File: src/rtl/index_mask_decoder_pkg.sv
// useful_pkg: shared state type for the index mask decoder
package useful_pkg;
  typedef enum logic {ACCUM, HOLD} idx_dec_state_t;
endpackage

File: src/rtl/index_mask_decoder_onehot.sv
// onehot_decoder: binary index to one-hot vector, flags indices beyond the mask width
module onehot_decoder #(
  parameter int MASKWIDTH = 16,
  localparam int INDEXWIDTH = $clog2(MASKWIDTH)
) (
  input  logic [INDEXWIDTH-1:0] index,
  output logic [MASKWIDTH-1:0]  onehot,
  output logic                  out_of_range
);
  for (genvar g = 0; g < MASKWIDTH; g++) begin : g_bit
    assign onehot[g] = index == INDEXWIDTH'(g);
  end
  assign out_of_range = {1'b0, index} >= (INDEXWIDTH+1)'(MASKWIDTH);
endmodule

File: src/rtl/index_mask_decoder.sv
// index_mask_decoder: ORs a stream of decoded indices into a mask and hands it out per packet
module index_mask_decoder
  import useful_pkg::*;
#(
  parameter int MASKWIDTH = 16,
  localparam int INDEXWIDTH = $clog2(MASKWIDTH),
  localparam int COUNTWIDTH = $clog2(MASKWIDTH+1)
) (
  input  logic                  clk,
  input  logic                  rst,
  input  logic                  in_valid,
  output logic                  in_ready,
  input  logic [INDEXWIDTH-1:0] in_index,
  input  logic                  in_null,
  input  logic                  in_last,
  output logic                  out_valid,
  input  logic                  out_ready,
  output logic [MASKWIDTH-1:0]  out_mask,
  output logic [COUNTWIDTH-1:0] out_count,
  output logic                  out_dup,
  output logic                  out_range
);
  idx_dec_state_t state, state_nx;
  logic [MASKWIDTH-1:0] onehot, mask_base, mask_nx;
  logic [COUNTWIDTH-1:0] count_base, count_nx;
  logic oor, accept, hs, hit, seen, dup_nx, range_nx;
  onehot_decoder #(.MASKWIDTH(MASKWIDTH)) u_dec (.index(in_index), .onehot(onehot), .out_of_range(oor));
  assign out_valid = state == HOLD;
  assign in_ready  = out_valid ? out_ready : 1'b1;
  // a handshake retires the held mask, so any same-cycle beat starts from zero
  always_comb begin
    accept     = in_valid & in_ready;
    hs         = out_valid & out_ready;
    mask_base  = hs ? '0 : out_mask;
    count_base = hs ? '0 : out_count;
    hit        = accept & ~in_null & ~oor;
    seen       = |(mask_base & onehot);
    mask_nx    = hit ? (mask_base | onehot) : mask_base;
    count_nx   = count_base + COUNTWIDTH'(hit & ~seen);
    dup_nx     = (hs ? 1'b0 : out_dup) | (hit & seen);
    range_nx   = (hs ? 1'b0 : out_range) | (accept & ~in_null & oor);
    state_nx   = (accept & in_last) ? HOLD : hs ? ACCUM : state;
  end
  always_ff @(posedge clk) begin
    if (rst) begin
      state     <= ACCUM;
      out_mask  <= '0;
      out_count <= '0;
      out_dup   <= 1'b0;
      out_range <= 1'b0;
    end else begin
      state     <= state_nx;
      out_mask  <= mask_nx;
      out_count <= count_nx;
      out_dup   <= dup_nx;
      out_range <= range_nx;
    end
  end
endmodule

File: config.mk
export PLATFORM = ihp-sg13g2
export DESIGN_NAME = index_mask_decoder
export DESIGN_NICKNAME = d
export VERILOG_FILES = /design/src/rtl/index_mask_decoder_pkg.sv /design/src/rtl/index_mask_decoder_onehot.sv /design/src/rtl/index_mask_decoder.sv
export SDC_FILE = /design/constraint.sdc
export NUM_CORES = 1
export LEC_CHECK = 0
export ABC_CLOCK_PERIOD_IN_PS = 1700
export BUFFER_PORTS_ARGS = -buffer_cell sg13g2_buf_2
export CAP_MARGIN = 0
export CORE_AREA = 18 18 85 88
export CTS_CLUSTER_SIZE = 8
export DETAILED_ROUTE_END_ITERATION = 16
export DIE_AREA = 0 0 103 106
export GPL_TIMING_DRIVEN = 0
export PLACE_DENSITY = 0.87
export SETUP_SLACK_MARGIN = 0.1
export SYNTH_ARGS = -nofsm -noshare
export SYNTH_HDL_FRONTEND = slang
export SYNTH_SLANG_ARGS = --single-unit
File: constraint.sdc
create_clock -name clk -period 1.7 [get_ports clk]
set_input_delay 0.34 -clock clk [delete_from_list [all_inputs] [get_ports clk]]
set_output_delay 0.34 -clock clk [all_outputs]
set_load 0.01 [all_outputs]
== Yosys cells after proc, flatten, opt, wreduce, memory -nomap -nowiden ==
Cells that the tools add are included.

* Output and inout bits: 25
* Input port bits: 10
* Logic and storage cells: 41
* Flip-flop bits (word level): 23

* Multiplexer cells: 7
* Eq/ne operators: 15
* Add/subtract/negate cells: 1
* Reduce and logical (&&, ||, !) cells: 3
* Bitwise operators: 11

{| class="wikitable"
|+ Operator list
! cell !! number
|-
| equality test 4 bit (second input constant) || 8
|-
| 2-to-1 mux 16 bit || 2
|-
| AND 16 bit || 1
|-
| equality test 4 x 3 -> 1 bit (second input constant) || 4
|-
| OR 16 bit || 1
|-
| OR reduction 16 bit || 1
|-
| equality test 4 x 2 -> 1 bit (second input constant) || 2
|-
| adder 5 bit || 1
|-
| AND 1 bit || 5
|-
| AND 1 x 5 -> 5 bit || 1
|-
| 2-to-1 mux 5 bit || 1
|-
| NOT 1 -> 5 bit || 1
|-
| equality test 4 x 1 -> 1 bit (second input constant) || 1
|-
| zero test 4 bit || 1
|-
| 2-to-1 mux 1 bit || 4
|-
| nonzero test 2 bit || 1
|-
| NOT 1 bit || 1
|-
| OR 1 bit || 1
|}

== Logic depth before layout (Yosys ltp) ==
Gate-level depths: netlist of the first run.

* Depth after elaboration: 7
* Mapped depth: 7
* Gate-level depth less buffers: 6

== Cells and area by module ==
From an unflattened synthesis of the first run, not the netlist that was laid out.

* Cell total of the unflattened synthesis: 143
* Area total of the unflattened synthesis: 2423.1 um^2

{| class="wikitable"
|+ By module, submodules not included
! module !! seq. area each (um^2) !! area an instance (um^2) !! cells each !! times used
|-
| index_mask_decoder || 1175.7 || 2169.1 || 119 || 1
|-
| onehot_decoder || 0.0 || 254.0 || 24 || 1
|}

== Worst setup path after synthesis of the first run ==
Ideal clock, no wire load.

* Path kind: in2reg
* From: input in_index[1]
* To: register out_count[4]
* Data arrival time: 1.284 ns
* Buffers on the path: 1
* Stages: 7
* Path slack: 0.299 ns
* Data required time: 1.582 ns
* Library setup time: 0.118 ns
* Cell sequence: buf_8 -> mux2_1 -> a221oi_1 -> o21ai_1 -> nor4_2 -> nand3_1 -> mux2_1

* Longest elaborated chain between the ends: 6
* Elaborated cells between the ends (all ways): 21
* Classes of those cells: 1 x add/sub; 15 x eq/ne; 3 x bitwise; 2 x reduce/logical

{| class="wikitable"
|+ RTL lines
! item !! line !! RTL
|-
| start: declaration || index_mask_decoder.sv:13 || <nowiki>input logic [INDEXWIDTH-1:0] in_index,</nowiki>
|-
| equality test 4 x 1 -> 1 bit, or another cell as far along || index_mask_decoder_onehot.sv:11 || <nowiki>assign onehot[g] = index == INDEXWIDTH'(g);</nowiki>
|-
| AND 16 bit * || index_mask_decoder.sv:37 || <nowiki>seen = |(mask_base & onehot);</nowiki>
|-
| OR reduction 16 bit * || index_mask_decoder.sv:37 ||
|-
| NOT 1 -> 5 bit * || index_mask_decoder.sv:39 || <nowiki>count_nx = count_base + COUNTWIDTH'(hit & ~seen);</nowiki>
|-
| AND 1 x 5 -> 5 bit * || index_mask_decoder.sv:39 ||
|-
| adder 5 bit * || index_mask_decoder.sv:39 ||
|-
| end signal: assignment || index_mask_decoder.sv:54 || <nowiki>out_count <= count_nx;</nowiki>
|-
| end: declaration || index_mask_decoder.sv:19 || <nowiki>output logic [COUNTWIDTH-1:0] out_count,</nowiki>
|}

Mark *: on every way between the ends. The rest lies on a longest branch, timed or not.
A chain may end at the register's enable or synchronous reset.

== Final worst setup path of the first run ==
* From: input in_index[2]
* To: register out_count[4]

The elaborated chain is that of the path after synthesis.

==> results of run 1 <==
[kinds of logic after synthesis]
| kind of cell | after synthesis | synth area share [%] |
|---|---|---|
| simple gates | 65 | 23.9 |
| compound gates | 32 | 15.0 |
| flops | 23 | 49.1 |
| buf+inv | 13 | 6.01 |
| mux | 6 | 4.74 |
| other cells | 2 | 0.633 |
| xor+xnor | 1 | 0.633 |
[power groups by stage]
| stage | sequential, mW | clock [mW] | combinational, mW |
|---|---|---|---|
| 4_1_cts | 0.740 | 0.178 | 0.0815 |
| 3_5_place_dp | 0.754 | 0 | 0.0812 |
| 3_3_place_gp | 0.754 | 0 | 0.0754 |
| 2_1_floorplan | 0.755 | 0 | 0.0518 |
| 5_1_grt | 0.739 | 0.200 | 0.0929 |
| 6_report | 0.740 | 0.170 | 0.0829 |
[synthesized netlist by cell type]
library cell	count	share of area, %
a221oi_1	2	1.3
tiehi	1	0.32
buf_4	2	1.3
nor2b_2	1	0.55
nand4_1	1	0.47
a21o_1	2	1.1
xnor2_1	1	0.63
dfrbpq_1	23	49
and3_1	1	0.55
a21oi_1	5	2.0
nand3_1	4	1.6
o21ai_1	3	1.2
and2_1	10	4.0
buf_1	5	1.6
a22oi_1	20	9.5
inv_1	3	0.71
nor3_1	2	0.79
tielo	1	0.32
nor2_1	27	8.5
mux2_1	6	4.7
nand2_1	12	3.8
nor2b_1	3	1.2
and4_1	1	0.63
buf_2	1	0.40
nor4_1	1	0.47
buf_8	2	2.1
nor4_2	1	0.95
nand2b_1	1	0.40
[cell type report]
type / count / area (sq um)
Clock buffer: 5 / 45.4
Sequential cell: 23 / 1130
Tie cell: 24 / 174
Timing Repair Buffer: 40 / 347
Multi-Input combinational cell: 104 / 1020
Clock inverter: 1 / 5.44
Fill cell: 247 / 1690
Buffer: 10 / 122
Inverter: 3 / 16.3
[metrics by stage]
stage / area (sq um) / setup TNS [ps] / utilization [%]
after global placement: 2740 / 0 / 60.3
after floorplan: 2450 / 0 / -
final: 2850 / 0 / 62.8
after global routing: 2850 / 0 / 62.8
after CTS: 2840 / 0 / 62.7
after detailed placement: 2790 / -46.7 / 61.6
[metal layers]
metal   vias to the layer above  share of wire, %  track usage, %
Metal5                        -                 0               0
Metal4                        0               6.2           0.233
Metal3                       39                42            9.17
Metal2                      481                52            17.6
Metal1                      626                 -               -
[sequential cells by signal (all words and copies together) (netlist names)]
signal,flops
out_mask,16
out_count,5
out_valid,1
out_dup,1
[worst max-delay path, stage by stage]
cell     delay, ps
buf_2           60
buf_4           80
buf_1          170
mux2_1         200
a22oi_1         90
o21ai_1        120
nor4_2         210
nand3_1        160
mux2_1         150
[path summary, 6_finish.rpt]
check / from / end / slack, ps / cells past startpoint
min: out_dup / out_dup / 300 / 2
min reg2reg: out_dup / out_dup / 300 / 2
max: in_index[2] / out_count[4] / 210 / 9
max reg2reg: out_valid / out_mask[4] / 410 / 7
[what timing repair did]
action	CTS	global route
hold buffers	0	0
hold endpoints to repair	0	0
setup buffers	0	1
setup endpoints to repair	0	1
==> results.toml, run 1 <==
[clocking]
clockRootBuffer = "buf_2"
worst_skew_pair.late_latency_ps = 200
post_cts.resized_instances = 0
clk_pin_slew_worst_paths_ps = 60
cts.path.max_buffers = 2
clock-sinks = 23
cts.htree.levels = 2
tritoncts = "done"
numCtsBuffers = 5

[power_and_ir_drop]
int_power_uw = 831
seq_power_share_pct = 74.5
peakVddDrop_v = 0.00305
power.leakage_nw = 118
p_clk_share_pct = 17.1
combPwrFrac_pct = 8.3
total_switching_power_uw = 163
cellPowerDensity_nw_per_um2 = 348
power.share.switching_pct = 16.4
finalPower_uw = 993

[setup_path]
critical_path.endpoint_type = "flop"
startpoint_type = "input port"
worst-endpoint-arrival_ps = 1590
cp_data_required_time_ps = 1790
setup.worst_path.class = "in2reg"
worstPathMaxFanout = 8

[routing]
drt_iter0_markers = 82
vias_per_cell = 5.46
metal3WireLength_mm = 1.93
total_length_of_routed_wires_mm = 4.65
route.metal4.wl_microns = 288
count_of_nets_left_with_antenna_violations_after_detail_routing = 0
via_count = 1146
wl_per_cell_microns = 22.1
detail_route.drc_violations = 0
firstDrtPassIters = 4
drt-metal2-wl_mm = 2.43

[place]
placed_cells = 203
total_half_perimeter_wirelength_after_legalization_and_detailed_placement_mm = 3.80
gp_routability_congestion = 0.489
io_buffer_count = 31
setup_ws_pre_cts_ps = -46.7

[timing]
maxClockFrequency_mhz = 669
worst_hold_slack_after_final_layout_ps = 300
setup-violations-final = 0
drv_fanout = 0
drv_slew = 0
rsz_0062_raised_after_global_routing = "false"
layout_min_cycle_time_ps = 1490
worst_slack_ps = 206
relSlewSlack_pct = 90.4
fin_crit_share_pct = 87.9
tightestPinTransition_ps = 241
final_hold_viol_count = 0
finalClockSkew_ps = 4.56

[die]
die_height_microns = 106
core.rowCount = 18
die-area_sq_um = 10900
die-width_microns = 103
core_area_sq_um = 4540
top_level_ports = 35
number_of_well_tap_cells_placed = 0
initial_cell_density_of_the_core_pct = 50.6

[synth]
synth_warnings = 1
syn-instance-count = 142
synth_area_sq_um = 2300
synth_cell_type_count = 28
syn-mean-instance-area_sq_um = 16.2
synth-seq-area-share_pct = 49.1
synth-seq-cells = 23

[worst_hold_path]
hp-class = "reg2reg"

[finish]
post_route_cells_drive_above_1_share_pct = 20.5
layout_common_cells = "buf_2 (37), nor2_1 (27), dfrbpq_1 (23), tiehi (23), a22oi_1 (20)"
final_common_cell = "buf_2"
finalNetCount = 221
layout-area-overhead-vs-synth_pct = 24.3
antenna_cells_inserted = 0
instances_no_fill = 210

[global_routing]
grt_usage_pct = 6.41
grt_pass1_wl_mm = 7.36
maximum_number_of_pins_on_one_net_before_global_route_repair = 9
first_global_vias = 1187
grt_overflow_total = 0
antenna_found_initial = 0

[outcome]
outcome = "completed"

[job]
max_cap_violations = 0
(Power assumes the default switching activity.)
==> inputs of run 2 (changes only) <==
Settings changed: CORE_AREA 18 18 85 88 to 30 30 98 101, DIE_AREA 0 0 103 106 to 0 0 128 131, PLACE_DENSITY 0.87 to 0.85.
==> run 2 against run 1 <==
Compared with the run above: fmax shrank 2.3%; register-to-register slack worse by 20 ps; worst setup slack got worse by 34 ps; clock skew rose by 1.2 ps; final cell count fell by 0.48%; hold slack improved by 2.3 ps; critical path type unchanged; critical endpoint unchanged; largest cell class unchanged; largest power group unchanged.
==> results.toml, run 2 (same netlist as run 1, synthesis figures left out) <==
[die]
top_level_ports = 35
number_of_well_tap_cells_placed = 0
initial_cell_density_of_the_core_pct = 49.8
die-width_microns = 128
die-area_sq_um = 16800
core_area_sq_um = 4600
core.rowCount = 18
die_height_microns = 131

[timing]
tightestPinTransition_ps = 247
setup-violations-final = 0
drv_slew = 0
maxClockFrequency_mhz = 654
rsz_0062_raised_after_global_routing = "false"
final_hold_viol_count = 0
worst_slack_ps = 172
relSlewSlack_pct = 90.2
drv_fanout = 0
fin_crit_share_pct = 89.9
layout_min_cycle_time_ps = 1530
setup_total_negative_slack_ps = 0
finalClockSkew_ps = 5.81
worst_hold_slack_after_final_layout_ps = 303

[clocking]
cts.htree.levels = 2
post_cts_repair_setup_buffers = 0
clk_pin_slew_worst_paths_ps = 60
tritoncts = "done"
worst_skew_pair.late_latency_ps = 210
numCtsBuffers = 5
post_cts.resized_instances = 0
clockRootBuffer = "buf_2"
clock-sinks = 23
holdBufCountCts = 0
cts.path.max_buffers = 2

[routing]
vias_per_cell = 5.63
metal3WireLength_mm = 2.09
via_count = 1176
drt_iter0_markers = 125
wl_per_cell_microns = 23.7
count_of_nets_left_with_antenna_violations_after_detail_routing = 0
firstDrtPassIters = 4
detail_route.drc_violations = 0
route.metal4.wl_microns = 245
drt-metal2-wl_mm = 2.62
total_length_of_routed_wires_mm = 4.96

[power_and_ir_drop]
peakVddDrop_v = 0.00328
finalPower_uw = 995
power.leakage_nw = 118
cellPowerDensity_nw_per_um2 = 350

[setup_path]
worst-endpoint-arrival_ps = 1620
worstPathMaxFanout = 8
crit_path_max_incr_delay_ps = 250
cell_breakdown_of_the_critical_path = "buf_2 > buf_4 > buf_1 > mux2_1 > a22oi_1 > o21ai_1 > nor4_2 > nand3_1 > mux2_1"
setup.worst_path.class = "in2reg"
startpoint_type = "input port"
critical_path_top_delay_cell = "nor4_2"
critical_path.endpoint_type = "flop"
critPathMostFrequentCell = "mux2_1"
cp_data_required_time_ps = 1790

[global_routing]
grt_overflow_total = 0
first_global_vias = 1173
antenna_found_initial = 0
grt_pass1_wl_mm = 7.52
grt_usage_pct = 4.17
maximum_number_of_pins_on_one_net_before_global_route_repair = 9

[finish]
registers.top_by_ff_count = "out_mask"
post_route_cells_drive_above_1_share_pct = 20.6
final_common_cell = "buf_2"
antenna_cells_inserted = 0
largestRegisters = "out_mask (16), out_count (5)"
final_area_sq_um = 2840
layout_common_cells = "buf_2 (37), nor2_1 (27), dfrbpq_1 (23), tiehi (23), a22oi_1 (20)"
max_reg_flops = 16
layout-area-overhead-vs-synth_pct = 24.0
finalNetCount = 220

[place]
gp_routability_congestion = 0.491
total_half_perimeter_wirelength_after_legalization_and_detailed_placement_mm = 4.15
setup_ws_pre_cts_ps = -31.9
io_buffer_count = 31
placement.cell_area_sq_um = 2790

[outcome]
outcome = "completed"

[job]
max_cap_violations = 0

[worst_hold_path]
hp-class = "reg2reg"
-- run 2: cell types whose count changed in the layout (fill, tap and decap cells not counted) --
cell   before  now
buf_1      14   13
-- run 2: layout make-up --
| class | instances | area (sq um) |
|---|---|---|
| tie cells | 24 | 174 |
| clock buffers | 5 | 45.4 |
| clock inverters | 1 | 5.44 |
| fillers | 268 | 1760 |
| flip-flops and latches | 23 | 1130 |
| multi-input cells | 104 | 1020 |
| inverters | 3 | 16.3 |
| repair buffers | 39 | 339 |
| plain buffers | 10 | 122 |
-- run 2: critical path: cells and delay by family --
| kind | cells | cell delay (ps) |
|---|---|---|
| AO/OA/AOI/OAI | 2 | 220 |
| AND/OR/NAND/NOR | 2 | 400 |
| buffers and inverters | 3 | 300 |
| multiplexers | 2 | 360 |
-- run 2: where the power goes --
part           switching [mW]  total, mW  internal (mW)
clock network           0.111      0.172         0.0605
registers             0.00455      0.740          0.736
logic                  0.0481     0.0822         0.0340
-- run 2: metal layers --
layer   part of all wire, %  vias up  GRT usage (%)
Metal5                    0        -              0
Metal4                  4.9        0          0.214
Metal3                   42       36           6.43
Metal2                   53      513           10.4
Metal1                    -      627              -
-- run 2: worst paths after layout --
check	cells after the start	slack, ps	from	to
max	9	170	in_index[2]	out_count[4]
max reg2reg	6	390	out_mask[7]	out_count[4]
min	2	300	out_dup	out_dup
min reg2reg	2	300	out_dup	out_dup
-- run 2: per-stage QoR --
stage                     util, %  instances
after global routing         61.8        209
after floorplan                 -        164
after CTS                    61.8        209
after detailed placement     60.7        203
after global placement       59.4        195
final                        61.8        209
